--- config.mk ---
export PLATFORM = asap7
export DESIGN_NAME = auto_nav_scheduler
export DESIGN_NICKNAME = d
export VERILOG_FILES = /design/src/rtl/auto_nav_scheduler.sv
export SDC_FILE = /design/constraint.sdc
export NUM_CORES = 1
export LEC_CHECK = 0
export BUFFER_PORTS_ARGS = -buffer_cell BUFx2_ASAP7_75t_R
export CORE_MARGIN = 3
export CORE_UTILIZATION = 60
export CORNER = TC
export CTS_CLUSTER_SIZE = 12
export DETAILED_ROUTE_END_ITERATION = 10
export GPL_TIMING_DRIVEN = 0
export HOLD_SLACK_MARGIN = 3.0
export MAX_ROUTING_LAYER = M5
export PLACE_DENSITY = 0.85
export SETUP_SLACK_MARGIN = 15.0
export SYNTH_ARGS = -nofsm -noshare
export SYNTH_HDL_FRONTEND = slang
export SYNTH_SLANG_ARGS = --single-unit
export TNS_END_PERCENT = 50
--- constraint.sdc ---
# times in ps, capacitances in fF
create_clock -name clk -period 650 [get_ports clk]
set_clock_uncertainty 15 [all_clocks]
set_input_delay 32.5 -clock clk [delete_from_list [all_inputs] [get_ports clk]]
set_output_delay 32.5 -clock clk [all_outputs]
set_load 5 [all_outputs]
--- src/rtl/auto_nav_scheduler.sv ---
// Autonomous navigation sequencer: settles on intersections, picks a direction
// by left-hand wall following, and drives the auto_turning trigger/ack handshake.
`timescale 1ns/1ps
module auto_nav_scheduler #(
  parameter int unsigned SETTLE_TIME = 5,
  parameter int unsigned ACK_TIMEOUT = 4,
  parameter int unsigned MAX_RETRY   = 3,
  parameter int unsigned EXIT_TIME   = 250
) (
  input  logic       clk,
  input  logic       rst_n,
  input  logic       enable,
  input  logic       front_detector,
  input  logic       left_detector,
  input  logic       right_detector,
  input  logic       is_turning,
  output logic       trigger_turn_left,
  output logic       trigger_turn_right,
  output logic       trigger_turn_back,
  output logic       move_forward,
  output logic       fault,
  output logic [2:0] nav_state,
  output logic [7:0] turn_count
);
  localparam int unsigned CNT_W = 16;
  localparam int unsigned TC_W  = 8;

  typedef enum logic [2:0] {
    IDLE     = 3'd0,
    CRUISE   = 3'd1,
    DECIDE   = 3'd2,
    TRIG     = 3'd3,
    WAIT_ACK = 3'd4,
    TURNING  = 3'd5,
    EXIT     = 3'd6,
    FAULT    = 3'd7
  } state_e;

  typedef enum logic [1:0] {
    DIR_LEFT  = 2'd0,
    DIR_RIGHT = 2'd1,
    DIR_BACK  = 2'd2
  } dir_e;

  state_e             state_q, state_d;
  dir_e               dir_q, dir_d;
  logic [CNT_W-1:0]   settle_cnt_q, settle_cnt_d;
  logic [CNT_W-1:0]   ack_cnt_q, ack_cnt_d;
  logic [CNT_W-1:0]   retry_cnt_q, retry_cnt_d;
  logic [CNT_W-1:0]   exit_cnt_q, exit_cnt_d;
  logic [TC_W-1:0]    turn_count_q, turn_count_d;
  logic               trig_left_q, trig_left_d;
  logic               trig_right_q, trig_right_d;
  logic               trig_back_q, trig_back_d;
  logic               move_q, move_d;
  logic               fault_q, fault_d;
  logic               intersection_c;

  assign intersection_c = !left_detector || front_detector;

  // Next-state, counters, and output decode from the next registered state
  always_comb begin
    state_d      = state_q;
    dir_d        = dir_q;
    settle_cnt_d = '0;
    ack_cnt_d    = '0;
    exit_cnt_d   = '0;
    retry_cnt_d  = retry_cnt_q;
    turn_count_d = turn_count_q;

    case (state_q)
      IDLE: if (enable) state_d = CRUISE;
      CRUISE: begin
        if (intersection_c) begin
          if (settle_cnt_q == CNT_W'(SETTLE_TIME - 1)) state_d = DECIDE;
          else settle_cnt_d = settle_cnt_q + CNT_W'(1);
        end
      end
      DECIDE: begin
        retry_cnt_d = '0;
        if (!left_detector) begin
          dir_d   = DIR_LEFT;
          state_d = TRIG;
        end else if (!front_detector) begin
          state_d = EXIT;
        end else if (!right_detector) begin
          dir_d   = DIR_RIGHT;
          state_d = TRIG;
        end else begin
          dir_d   = DIR_BACK;
          state_d = TRIG;
        end
      end
      TRIG: state_d = WAIT_ACK;
      WAIT_ACK: begin
        // An acknowledge in the timeout cycle still counts
        if (is_turning) begin
          state_d = TURNING;
        end else if (ack_cnt_q == CNT_W'(ACK_TIMEOUT - 1)) begin
          if (retry_cnt_q < CNT_W'(MAX_RETRY)) begin
            retry_cnt_d = retry_cnt_q + CNT_W'(1);
            state_d     = TRIG;
          end else begin
            state_d = FAULT;
          end
        end else begin
          ack_cnt_d = ack_cnt_q + CNT_W'(1);
        end
      end
      TURNING: begin
        if (!is_turning) begin
          turn_count_d = turn_count_q + TC_W'(1);
          state_d      = EXIT;
        end
      end
      EXIT: begin
        if (exit_cnt_q == CNT_W'(EXIT_TIME - 1)) state_d = CRUISE;
        else exit_cnt_d = exit_cnt_q + CNT_W'(1);
      end
      FAULT:   state_d = FAULT;
      default: state_d = IDLE;
    endcase

    // Leaving autonomous mode overrides every other transition
    if (!enable) begin
      state_d      = IDLE;
      settle_cnt_d = '0;
      ack_cnt_d    = '0;
      retry_cnt_d  = '0;
      exit_cnt_d   = '0;
      turn_count_d = turn_count_q;
    end

    move_d       = (state_d == CRUISE) || (state_d == EXIT);
    trig_left_d  = (state_d == TRIG) && (dir_d == DIR_LEFT);
    trig_right_d = (state_d == TRIG) && (dir_d == DIR_RIGHT);
    trig_back_d  = (state_d == TRIG) && (dir_d == DIR_BACK);
    fault_d      = (state_d == FAULT);
  end

  always_ff @(posedge clk or negedge rst_n) begin
    if (!rst_n) begin
      state_q      <= IDLE;
      dir_q        <= DIR_LEFT;
      settle_cnt_q <= '0;
      ack_cnt_q    <= '0;
      retry_cnt_q  <= '0;
      exit_cnt_q   <= '0;
      turn_count_q <= '0;
      trig_left_q  <= 1'b0;
      trig_right_q <= 1'b0;
      trig_back_q  <= 1'b0;
      move_q       <= 1'b0;
      fault_q      <= 1'b0;
    end else begin
      state_q      <= state_d;
      dir_q        <= dir_d;
      settle_cnt_q <= settle_cnt_d;
      ack_cnt_q    <= ack_cnt_d;
      retry_cnt_q  <= retry_cnt_d;
      exit_cnt_q   <= exit_cnt_d;
      turn_count_q <= turn_count_d;
      trig_left_q  <= trig_left_d;
      trig_right_q <= trig_right_d;
      trig_back_q  <= trig_back_d;
      move_q       <= move_d;
      fault_q      <= fault_d;
    end
  end

  assign trigger_turn_left  = trig_left_q;
  assign trigger_turn_right = trig_right_q;
  assign trigger_turn_back  = trig_back_q;
  assign move_forward       = move_q;
  assign fault              = fault_q;
  assign nav_state          = state_q;
  assign turn_count         = turn_count_q;

endmodule

==> results by group, run 1 <==
Run status
  • Outcome: finished clean

Run
  • Max cap viols: 0

Setup path
  • CP top delay family: simple AND/OR/NAND/NOR gates
  • CP Cell Sequence: OR5x1, OR4x1, OR3x1, OR4x1, OR3x1, XOR2x2, AND2x2
  • Buf+Inv Stages, Crit Path: 0
  • FF-to-FF End: ack_cnt_q[15]$_DFF_PN0_
  • Crit path max fanout: 6
  • Crit end category: flop
  • RR Startpoint: ack_cnt_q[0]$_DFF_PN0_
  • Worst setup SP type: flop
  • WP data arrival: 475 ps
  • Worst R2R Path Depth: 7
  • R2R setup slack: 209 ps
  • Critical Path Stages: 7
  • Crit path required time: 684 ps
  • CP peak stage delay: 89 ps
  • Worst path slowest cell: DFFASRHQNx1
  • CP Class: reg -> reg

Route
  • Via count: 3,745
  • Antenna-violating nets left: 0
  • Drt drc: 0
  • Iteration count of the initial detailed-routing pass: 4
  • Vias per cell: 6.52
  • WL/cell: 1.76 um
  • Initial drt markers: 80
  • Post-Route WL: 1010 um

Pwr
  • Combinational power share: 0.124
  • Peak supply drop: 0.00108 V
  • Clock power share: 0.430
  • Net Sw Frac: 0.346
  • Flop pwr share: 0.446
  • Leakage: 0.0467 uW
  • Net Sw Power: 68.2 uW
  • Int Power: 129 uW
  • Pwr dens: 2880 mW/mm^2

Placement
  • Final GP Congestion: 0.603
  • DP HPWL: 758 um
  • IO Port Bufs: 22
  • Worst slack, placed: 222 ps
  • Placed insts: 547

GRT
  • First-pass GRT wire length: 1670 um
  • Grt peak-use layer: M2
  • Largest net degree at the start of global routing: 34
  • M2 usage: 0.116
  • Gr usage total: 0.0647
  • GR Util M4: 0.0172
  • Number of global-route vias before repair: 3,506
  • M3 GRT Util: 0.0954
  • Grt total ovfl: 0

Timing
  • PnR worst setup slack: 209 ps
  • Final setup viols: 0
  • Maximum clock rate: 2270 MHz
  • Worst slew pin tran: 94.5 ps
  • Hold Slack: 7.31 ps
  • Max Slew Vio Count: 0
  • Fin. Hold Viols: 0
  • Relative slew slack: 0.705
  • Setup TNS: 0 ps
  • Fin crit period: 441 ps
  • Period utilization: 0.678
  • RSZ-0062 raised after global routing: no

Synthesis
  • Post-synthesis sequential area ratio: 0.534
  • Cell count after synthesis: 372
  • Synth top area share: 0.534
  • Count of different cell masters after synthesis: 26
  • Synthesis Warnings: 1
  • Mapped cell area: 58.2 um^2
  • Post-synth top area cell: DFFASRHQNx1
  • Top post-synthesis cells by area: DFFASRHQNx1 53%, AND3x1 5.9%, NAND2x1 5.7%
  • Average size of a mapped cell: 0.156 um^2
  • #FFs+latches synth: 82

Clock network
  • Post-CTS Resized: 0
  • Post-CTS Hold Fix Bufs: 10
  • Max Root-Sink Buffers: 2
  • CTS HTree Levels: 3
  • Clock Sinks: 82
  • Root Buffer: BUFx2
  • Number of setup buffers added after CTS: 0
  • TritonCTS Buffers: 9
  • Worst-path clk slew: 39 ps
  • Clock Latency Late Sink: 66 ps
  • CTS tree: built

Floorplanning
  • Ports: 23
  • Rows: 35
  • Initial core utilization: 0.630
  • Die height: 15.8 um
  • Die area: 251 um^2
  • Core Region: 92.4 um^2
  • Die X: 15.8 um

Cells and area
  • Non-filler cells, final: 574
  • Inserted Diodes: 0
  • Synth-to-layout area growth: 17.5%
  • Core Util, Final: 0.740
  • Most frequent cells in the layout: 82 x DFFASRHQNx1, 82 x TIEHIx1, 49 x BUFx2, 39 x AND3x1, 38 x NAND2x1
  • Share of cells above drive strength 1: 0.244
  • Final net count: 506
  • Fill cells: 476

Min path
  • Min-delay src: left_detector
  • HP Class: in -> reg
  • Hold depth: 5
  • Hold Path End: dir_q[1]$_DFF_PN0_
## final cells by class
type	count	area [um^2]	area share
tie	82	3.59	0.0525
sequential	82	31.1	0.455
multi-input combinational	252	25.3	0.369
inverter	30	1.31	0.0192
timing repair buffer	35	3.06	0.0448
clock buffer	13	1.28	0.0188
clock inverter	3	0.248	0.00362
buffer	7	0.510	0.00746
tap	70	2.04	0.0299
## power by group through the flow
stage | clock network (uW) | registers [uW] | logic [uW]
floorplan | 0 | 91.1 | 15.2
global placement | 0 | 91.2 | 21.7
detailed placement | 0 | 91.3 | 23.2
CTS | 85.5 | 87.9 | 24.3
global route | 89.7 | 88.0 | 26.1
finish | 84.6 | 87.9 | 24.4
## logic make-up after synthesis
| kind of cell | after synthesis | synth area share |
|---|---|---|
| DFF | 82 | 0.534 |
| other | 1 | 0.000752 |
| buffers and inverters | 37 | 0.0313 |
| and+or+nand+nor | 200 | 0.319 |
| xor gates and xnor gates | 18 | 0.0496 |
| AOI/OAI and AO/OA | 34 | 0.0654 |
## cells in the mapped netlist, drive strengths merged
master / n
TIEHI: 1
OA22: 1
XNOR2: 8
AO21: 7
OR3: 24
NOR2: 18
AND3: 39
OA211: 1
NAND2: 38
AND2: 23
NOR3: 1
XOR2: 10
AOI221: 1
OAI21: 10
OR5: 8
AND5: 11
AOI21: 7
DFFASRHQN: 82
OR4: 6
AND4: 14
AO22: 1
NAND3: 2
BUF: 7
OA21: 6
OR2: 16
INV: 30
## worst register-to-register path, stage delays in order (launching register included)
cell	delay, ps
DFFASRHQNx1	89
OR5x1	70
OR4x1	54
OR3x1	48
OR4x1	54
OR3x1	39
XOR2x2	36
AND2x2	19
## metal layers
layer / part of all wire / wire (um) / up-vias
M7: 0 / 0 / -
M6: 0 / 0 / 0
M5: 0.021 / 21 / 0
M4: 0.092 / 93 / 19
M3: 0.48 / 487 / 178
M2: 0.40 / 406 / 2093
M1: - / - / 1455
## registers in the layout, indices dropped and copies added (netlist names), 2 cells and up
name	cells
dir_q	2
nav_state	3
ack_cnt_q	16
retry_cnt_q	16
exit_cnt_q	16
turn_count	8
settle_cnt_q	16
## per-stage QoR
stage | power (uW) | cell area (um^2)
after floorplan | 106 | 61.7
after global placement | 113 | 65.4
after detailed placement | 115 | 66.0
after CTS | 198 | 68.3
after global routing | 204 | 68.4
final | 197 | 68.4
## worst max-delay path by stage
stage                            from                 endpoint  slack [ps]
2_1_floorplan  ack_cnt_q[0]$_DFF_PN0_  ack_cnt_q[15]$_DFF_PN0_         242
3_3_place_gp   ack_cnt_q[0]$_DFF_PN0_  ack_cnt_q[15]$_DFF_PN0_         227
3_5_place_dp   ack_cnt_q[0]$_DFF_PN0_  ack_cnt_q[15]$_DFF_PN0_         222
4_1_cts        ack_cnt_q[0]$_DFF_PN0_  ack_cnt_q[15]$_DFF_PN0_         211
5_1_grt        ack_cnt_q[0]$_DFF_PN0_  ack_cnt_q[15]$_DFF_PN0_         199
6_report       ack_cnt_q[0]$_DFF_PN0_  ack_cnt_q[15]$_DFF_PN0_         209
(Power assumes the default switching activity.)
==> inputs of run 2 (changes only) <==
==> constraint.sdc (replaced) <==
# times in ps, capacitances in fF
create_clock -name clk -period 463 [get_ports clk]
set_clock_uncertainty 15 [all_clocks]
set_input_delay 23.15 -clock clk [delete_from_list [all_inputs] [get_ports clk]]
set_output_delay 23.15 -clock clk [all_outputs]
set_load 5 [all_outputs]
==> run 2 against run 1 <==
Cell count up 1.2%; power up 41%; wire length down 0.20%; register-to-register slack worse by 180 ps; maximum frequency up 1.1%; core utilization up 0.60 points; clock power up 41%; non-clock buffer count up 7; largest power group unchanged.
==> results by group, run 2 (same netlist as run 1, synthesis figures left out) <==
Timing
  • Max Slew Vio Count: 0 (unchanged)
  • Setup TNS: 0 ps (unchanged)
  • Maximum clock rate: 2290 MHz (was 2270 MHz)
  • Hold Slack: 6.40 ps (was 7.31 ps)
  • Final setup viols: 0 (unchanged)
  • Worst slew pin tran: 107 ps (was 94.5 ps)
  • Fin. Hold Viols: 0 (unchanged)
  • Period utilization: 0.942 (was 0.678)
  • RSZ-0062 raised after global routing: no (unchanged)
  • Fin crit period: 436 ps (was 441 ps)
  • Relative slew slack: 0.666 (was 0.705)

Floorplanning
  • Die X: 15.8 um (unchanged)
  • Initial core utilization: 0.630 (unchanged)
  • Die height: 15.8 um (unchanged)
  • Ports: 23 (unchanged)
  • Core Region: 92.4 um^2 (unchanged)
  • Die area: 251 um^2 (unchanged)
  • Rows: 35 (unchanged)

Run
  • Max cap viols: 0 (unchanged)

Cells and area
  • Synth-to-layout area growth: 18.4% (was 17.5%)
  • Most frequent cells in the layout: 82 x DFFASRHQNx1, 82 x TIEHIx1, 53 x BUFx2, 39 x AND3x1, 38 x NAND2x1 (was 82 x DFFASRHQNx1, 82 x TIEHIx1, 49 x BUFx2, 39 x AND3x1, 38 x NAND2x1)
  • Fill cells: 470 (was 476)
  • Inserted Diodes: 0 (unchanged)
  • Share of cells above drive strength 1: 0.254 (was 0.244)
  • Final net count: 513 (was 506)

Setup path
  • Worst setup SP type: flop (unchanged)
  • Crit end category: flop (unchanged)
  • CP Class: reg -> reg (unchanged)
  • Crit path max fanout: 5 (was 6)
  • R2R setup slack: 27 ps (was 209 ps)
  • Crit path required time: 497 ps (was 684 ps)
  • WP data arrival: 470 ps (was 475 ps)

GRT
  • GR Util M4: 0.0170 (was 0.0172)
  • Grt total ovfl: 0 (unchanged)
  • M3 GRT Util: 0.0944 (was 0.0954)
  • Number of global-route vias before repair: 3,509 (was 3,506)
  • Gr usage total: 0.0646 (was 0.0647)
  • Grt peak-use layer: M2 (unchanged)
  • M2 usage: 0.117 (was 0.116)
  • First-pass GRT wire length: 1670 um (unchanged)
  • Largest net degree at the start of global routing: 34 (unchanged)

Pwr
  • Peak supply drop: 0.00152 V (was 0.00108 V)
  • Leakage: 0.0477 uW (was 0.0467 uW)
  • Pwr dens: 4010 mW/mm^2 (was 2880 mW/mm^2)
  • Tot Pwr: 277 uW (was 197 uW)

Placement
  • IO Port Bufs: 22 (unchanged)
  • Final GP Congestion: 0.603 (unchanged)
  • DP HPWL: 758 um (unchanged)

Clock network
  • Clock Latency Late Sink: 66 ps (about the same)
  • Clock Sinks: 82 (unchanged)
  • CTS HTree Levels: 3 (unchanged)
  • Max Root-Sink Buffers: 2 (unchanged)
  • TritonCTS Buffers: 9 (unchanged)
  • Post-CTS Resized: 0 (unchanged)
  • Root Buffer: BUFx2 (unchanged)
  • CTS tree: built (unchanged)
  • Worst-path clk slew: 39 ps (about the same)

Min path
  • HP Class: in -> reg (unchanged)

Run status
  • Outcome: finished clean (unchanged)

Route
  • Post-Route WL: 1010 um (about the same)
  • Drt drc: 0 (unchanged)
  • Via count: 3,780 (was 3,745)
  • Iteration count of the initial detailed-routing pass: 4 (unchanged)
  • Initial drt markers: 82 (was 80)
  • Antenna-violating nets left: 0 (unchanged)
  • WL/cell: 1.73 um (was 1.76 um)
  • Vias per cell: 6.51 (was 6.52)
run 2: changes by cell type in the layout (fill, tap and decap cells not counted):
cell   before  now
BUFx2      49   53
BUFx3       1    4
run 2: metrics by stage:
step | std cells | worst slack (ps) | instance area [um^2] | util
3_5_place_dp | 547 | 34.7 | 66.0 | 0.715
4_1_cts | 578 | 24.5 | 68.7 | 0.743
3_3_place_gp | 545 | 39.8 | 65.4 | 0.708
5_1_grt | 581 | 17.0 | 68.9 | 0.746
6_report | 581 | 26.8 | 68.9 | 0.746
2_1_floorplan | 453 | 54.8 | 61.7 | -
run 2: where the power goes:
part,internal (uW),leakage [uW],switching [uW]
Sequential,121,0.0120,1.97
Clock,48.0,0.00175,70.9
Combinational,11.5,0.0340,22.9
Total,181,0.0477,95.8
run 2: layout make-up:
class | instances | area (um^2) | share of cell area
tie | 82 | 3.59 | 0.0520
inverter | 30 | 1.31 | 0.0190
tap | 70 | 2.04 | 0.0296
clock buffer | 13 | 1.28 | 0.0186
buffer | 7 | 0.510 | 0.00740
timing repair buffer | 42 | 3.62 | 0.0525
multi-input combinational | 252 | 25.3 | 0.366
clock inverter | 3 | 0.248 | 0.00360
sequential | 82 | 31.1 | 0.451
run 2: final timing paths:
path / start / endpoint / cells after the start
worst max-delay path: ack_cnt_q[1]$_DFF_PN0_ / ack_cnt_q[15]$_DFF_PN0_ / 7
worst min-delay path: enable / retry_cnt_q[0]$_DFFE_PN0P_ / 4
worst max register to register: ack_cnt_q[1]$_DFF_PN0_ / ack_cnt_q[15]$_DFF_PN0_ / 7
worst min register to register: retry_cnt_q[15]$_DFFE_PN0P_ / retry_cnt_q[15]$_DFFE_PN0P_ / 1
max in group asynchronous: rst_n / retry_cnt_q[6]$_DFFE_PN0P_ / 6
min in group asynchronous: rst_n / turn_count[7]$_DFFE_PN0P_ / 5
run 2: worst max-delay path, cell delays in order (launching register included):
cell and delay, ps:
DFFASRHQNx1 86, OR5x1 68, OR4x1 54, OR3x1 47
OR4x1 54, OR3x1 39, XOR2x2 36, AND2x2 19
run 2: repair_timing:
action / CTS / global route
setup buffers: 0 / 3
hold endpoints to repair: 109 / 0
setup endpoints to repair: 0 / 1
hold buffers: 15 / 0
run 2: routing by layer:
metal	share of wire	wire length, um
M7	0	0
M6	0	0
M5	0.025	25
M4	0.094	95
M3	0.48	480
M2	0.40	405
==> inputs of run 3 (changes only) <==
--- a/config.mk
+++ b/config.mk
@@ -5,10 +5,12 @@
 export SDC_FILE = /design/constraint.sdc
 export NUM_CORES = 1
 export LEC_CHECK = 0
+export ABC_AREA = 1
 export BUFFER_PORTS_ARGS = -buffer_cell BUFx2_ASAP7_75t_R
 export CORE_MARGIN = 3
 export CORE_UTILIZATION = 60
 export CORNER = TC
+export CTS_CLUSTER_DIAMETER = 40
 export CTS_CLUSTER_SIZE = 12
 export DETAILED_ROUTE_END_ITERATION = 10
 export GPL_TIMING_DRIVEN = 0
==> run 3 against run 2 <==
Core utilization fell by 3.3 points; clock-buffer cell count increased by 2; global-route usage shrank 0.30 points; sequential share of layout area fell by 4.8 points; register-to-register slack improved by 110 ps.
==> results by group, run 3 <==
Run status
  • Outcome: finished clean (unchanged)

Route
  • WL/cell: 1.56 um (was 1.73 um)
  • Via count: 4,031 (was 3,780)
  • Drt drc: 0 (unchanged)
  • Antenna-violating nets left: 0 (unchanged)
  • Vias per cell: 6.09 (was 6.51)
  • Initial drt markers: 92 (was 82)
  • Iteration count of the initial detailed-routing pass: 4 (unchanged)
  • Post-Route WL: 1030 um (was 1010 um)

Synthesis
  • Top FF cell, synth: DFFASRHQNx1 (unchanged)
  • FFs w/ async S/R, synth: 1.00 (unchanged)
  • Mapped cell area: 67.0 um^2 (was 58.2 um^2)
  • Average size of a mapped cell: 0.148 um^2 (was 0.156 um^2)
  • Synth top cells by count: 82 x DFFASRHQNx1, 65 x INVx1, 48 x NAND2x1, 42 x NOR2x1, 31 x AND3x1 (was 82 x DFFASRHQNx1, 39 x AND3x1, 38 x NAND2x1, 30 x INVx1, 24 x OR3x1)
  • Top post-synthesis cells by area: DFFASRHQNx1 46%, NAND2x1 6.3%, NOR2x1 5.5% (was DFFASRHQNx1 53%, AND3x1 5.9%, NAND2x1 5.7%)
  • #FFs+latches synth: 82 (unchanged)
  • Count of different cell masters after synthesis: 35 (was 26)
  • Post-synthesis sequential area ratio: 0.464 (was 0.534)
  • Cell count after synthesis: 454 (was 372)
  • Most frequent cell after synthesis: DFFASRHQNx1 (unchanged)
  • Synthesis Warnings: 1 (unchanged)
  • Post-synth top area cell: DFFASRHQNx1 (unchanged)
  • Synth top area share: 0.464 (was 0.534)

Min path
  • Hold Path End: dir_q[0]$_DFF_PN0_ (was retry_cnt_q[0]$_DFFE_PN0P_)
  • HP Class: in -> reg (unchanged)
  • Hold depth: 6 (was 4)
  • Min-delay src: front_detector (was enable)

Timing
  • Final setup viols: 0 (unchanged)
  • Fin. Hold Viols: 0 (unchanged)
  • Max Slew Vio Count: 0 (unchanged)
  • Fin crit period: 327 ps (was 436 ps)
  • Period utilization: 0.707 (was 0.942)
  • Maximum clock rate: 3050 MHz (was 2290 MHz)
  • Relative slew slack: 0.403 (was 0.666)
  • RSZ-0062 raised after global routing: no (unchanged)
  • Worst slew pin tran: 191 ps (was 107 ps)
  • Setup TNS: 0 ps (unchanged)

Pwr
  • Pwr dens: 3480 mW/mm^2 (was 4010 mW/mm^2)
  • Combinational power share: 0.122 (was 0.125)
  • Flop pwr share: 0.453 (was 0.446)
  • Clock power share: 0.425 (was 0.429)
  • Tot Pwr: 268 uW (was 277 uW)
  • Int Power: 177 uW (was 181 uW)
  • Leakage: 0.0534 uW (was 0.0477 uW)
  • Peak supply drop: 0.00203 V (was 0.00152 V)
  • Net Sw Frac: 0.338 (was 0.346)
  • Net Sw Power: 90.7 uW (was 95.8 uW)

Clock network
  • Clock Sinks: 82 (unchanged)
  • Worst-path clk slew: 38 ps (was 39 ps)
  • Post-CTS Resized: 0 (unchanged)
  • Clock Latency Late Sink: 66 ps (about the same)
  • CTS HTree Levels: 3 (unchanged)
  • CTS tree: built (unchanged)
  • Max Root-Sink Buffers: 2 (unchanged)
  • Root Buffer: BUFx2 (unchanged)
  • Number of setup buffers added after CTS: 0 (unchanged)
  • TritonCTS Buffers: 9 (unchanged)

Floorplanning
  • Die X: 16.6 um (was 15.8 um)
  • Initial core utilization: 0.620 (was 0.630)
  • Core Region: 108 um^2 (was 92.4 um^2)
  • Die height: 16.6 um (was 15.8 um)
  • Ports: 23 (unchanged)
  • Rows: 38 (was 35)
  • Die area: 274 um^2 (was 251 um^2)

Setup path
  • Worst path slowest cell: DFFASRHQNx1 (unchanged)
  • Crit path max fanout: 6 (was 5)
  • Worst R2R Path Depth: 9 (was 7)
  • CP Cell Sequence: INVx5, AND3x4, AND3x4, NAND2x2, NOR2x2, NAND2x2, NOR2x2, NAND2x2, XOR2x1 (was OR5x1, OR4x1, OR3x1, OR4x1, OR3x1, XOR2x2, AND2x2)
  • RR Startpoint: nav_state[2]$_DFF_PN0_ (was ack_cnt_q[1]$_DFF_PN0_)
  • WP data arrival: 359 ps (was 470 ps)
  • Crit end category: flop (unchanged)
  • Buf+Inv Stages, Crit Path: 1 (was 0)
  • Crit path required time: 495 ps (was 497 ps)
  • CP peak stage delay: 100 ps (was 86 ps)
  • Worst setup SP type: flop (unchanged)
  • CP Class: reg -> reg (unchanged)
  • FF-to-FF End: turn_count[5]$_DFFE_PN0P_ (was ack_cnt_q[15]$_DFF_PN0_)
  • Most used cell, CP: NAND2x2
  • R2R setup slack: 136 ps (was 27 ps)
  • CP top delay family: simple AND/OR/NAND/NOR gates (unchanged)

GRT
  • First-pass GRT wire length: 1790 um (was 1670 um)
  • Number of global-route vias before repair: 3,888 (was 3,509)
  • Largest net degree at the start of global routing: 43 (was 34)
  • Gr usage total: 0.0616 (was 0.0646)
  • Grt total ovfl: 0 (unchanged)

Cells and area
  • Final net count: 588 (was 513)
  • Synth-to-layout area growth: 15.1% (was 18.4%)
  • Share of cells above drive strength 1: 0.254 (about the same)
  • Inserted Diodes: 0 (unchanged)
  • Fill cells: 518 (was 470)
  • Reg area: 31.1 um^2 (unchanged)
  • Most frequent cells in the layout: 82 x DFFASRHQNx1, 82 x TIEHIx1, 65 x INVx1, 49 x BUFx2, 48 x NAND2x1 (was 82 x DFFASRHQNx1, 82 x TIEHIx1, 53 x BUFx2, 39 x AND3x1, 38 x NAND2x1)
  • Area of the multi-input gates: 31.1 um^2 (was 25.3 um^2)

Run
  • Max cap viols: 0 (unchanged)

Placement
  • Final GP Congestion: 0.586 (was 0.603)
  • DP HPWL: 793 um (was 758 um)
  • IO Port Bufs: 21 (was 22)
## run 3: cells by family after synthesis
| family | synth area share |
|---|---|
| buf+inv | 0.0718 |
| other cells | 0.000653 |
| xor+xnor | 0.0218 |
| simple gates | 0.348 |
| flops | 0.464 |
| compound gates | 0.0938 |
## run 3: worst max-delay path by stage
stage                                 start                           to  slack (ps)  cells past startpoint
floorplan            nav_state[2]$_DFF_PN0_    turn_count[5]$_DFFE_PN0P_         145                      9
finish               nav_state[2]$_DFF_PN0_    turn_count[5]$_DFFE_PN0P_         136                      9
CTS                  nav_state[2]$_DFF_PN0_    turn_count[5]$_DFFE_PN0P_         136                      9
global route        ack_cnt_q[10]$_DFF_PN0_  retry_cnt_q[13]$_DFFE_PN0P_         123                      9
global placement     nav_state[2]$_DFF_PN0_    turn_count[5]$_DFFE_PN0P_         144                      9
detailed placement   nav_state[2]$_DFF_PN0_    turn_count[5]$_DFFE_PN0P_         140                      9
## run 3: metrics by stage
stage | instances | hold slack (ps) | setup slack (ps) | utilization | area (um^2)
floorplan | 535 | -13.0 | 145 | - | 70.5
global placement | 632 | 43.7 | 144 | 0.688 | 74.3
detailed placement | 633 | 30.4 | 140 | 0.692 | 74.7
CTS | 661 | 3.94 | 136 | 0.713 | 77.0
global route | 662 | 4.35 | 123 | 0.714 | 77.1
finish | 662 | 10.1 | 136 | 0.714 | 77.1
## run 3: final cells by class
cell class,count,share of cell area
tap,76,0.0287
sequential,82,0.403
clock buffer,15,0.0176
inverter,79,0.0493
clock inverter,1,0.000945
tie,82,0.0465
timing repair buffer,35,0.0380
buffer,10,0.0130
multi-input combinational,282,0.403
## run 3: worst register-to-register path, stage delays in order, from the launching register on
cell	delay (ps)
DFFASRHQNx1	100
INVx5	21
AND3x4	34
AND3x4	31
NAND2x2	20
NOR2x2	16
NAND2x2	20
NOR2x2	17
NAND2x2	16
XOR2x1	21
## run 3: timing repair
item                                    in CTS  in global routing
hold buffers                                12                  1
endpoints found under the setup margin       0                  0
endpoints found under the hold margin       60                  1
## run 3: per-layer routing
| layer | wire length [um] | share of wire | track usage |
|---|---|---|---|
| M2 | 377 | 0.36 | 0.102 |
| M3 | 527 | 0.51 | 0.0955 |
| M4 | 99 | 0.096 | 0.0173 |
| M5 | 29 | 0.028 | 0.0153 |
| M6 | 0 | 0 | - |
| M7 | 0 | 0 | - |
## run 3: power by group through the flow
stage / logic [uW] / registers [uW] / clock network, uW
detailed placement: 30.9 / 126 / 0
finish: 32.8 / 122 / 114
global placement: 29.3 / 126 / 0
global route: 34.8 / 121 / 122
floorplan: 22.2 / 126 / 0
CTS: 32.8 / 122 / 115
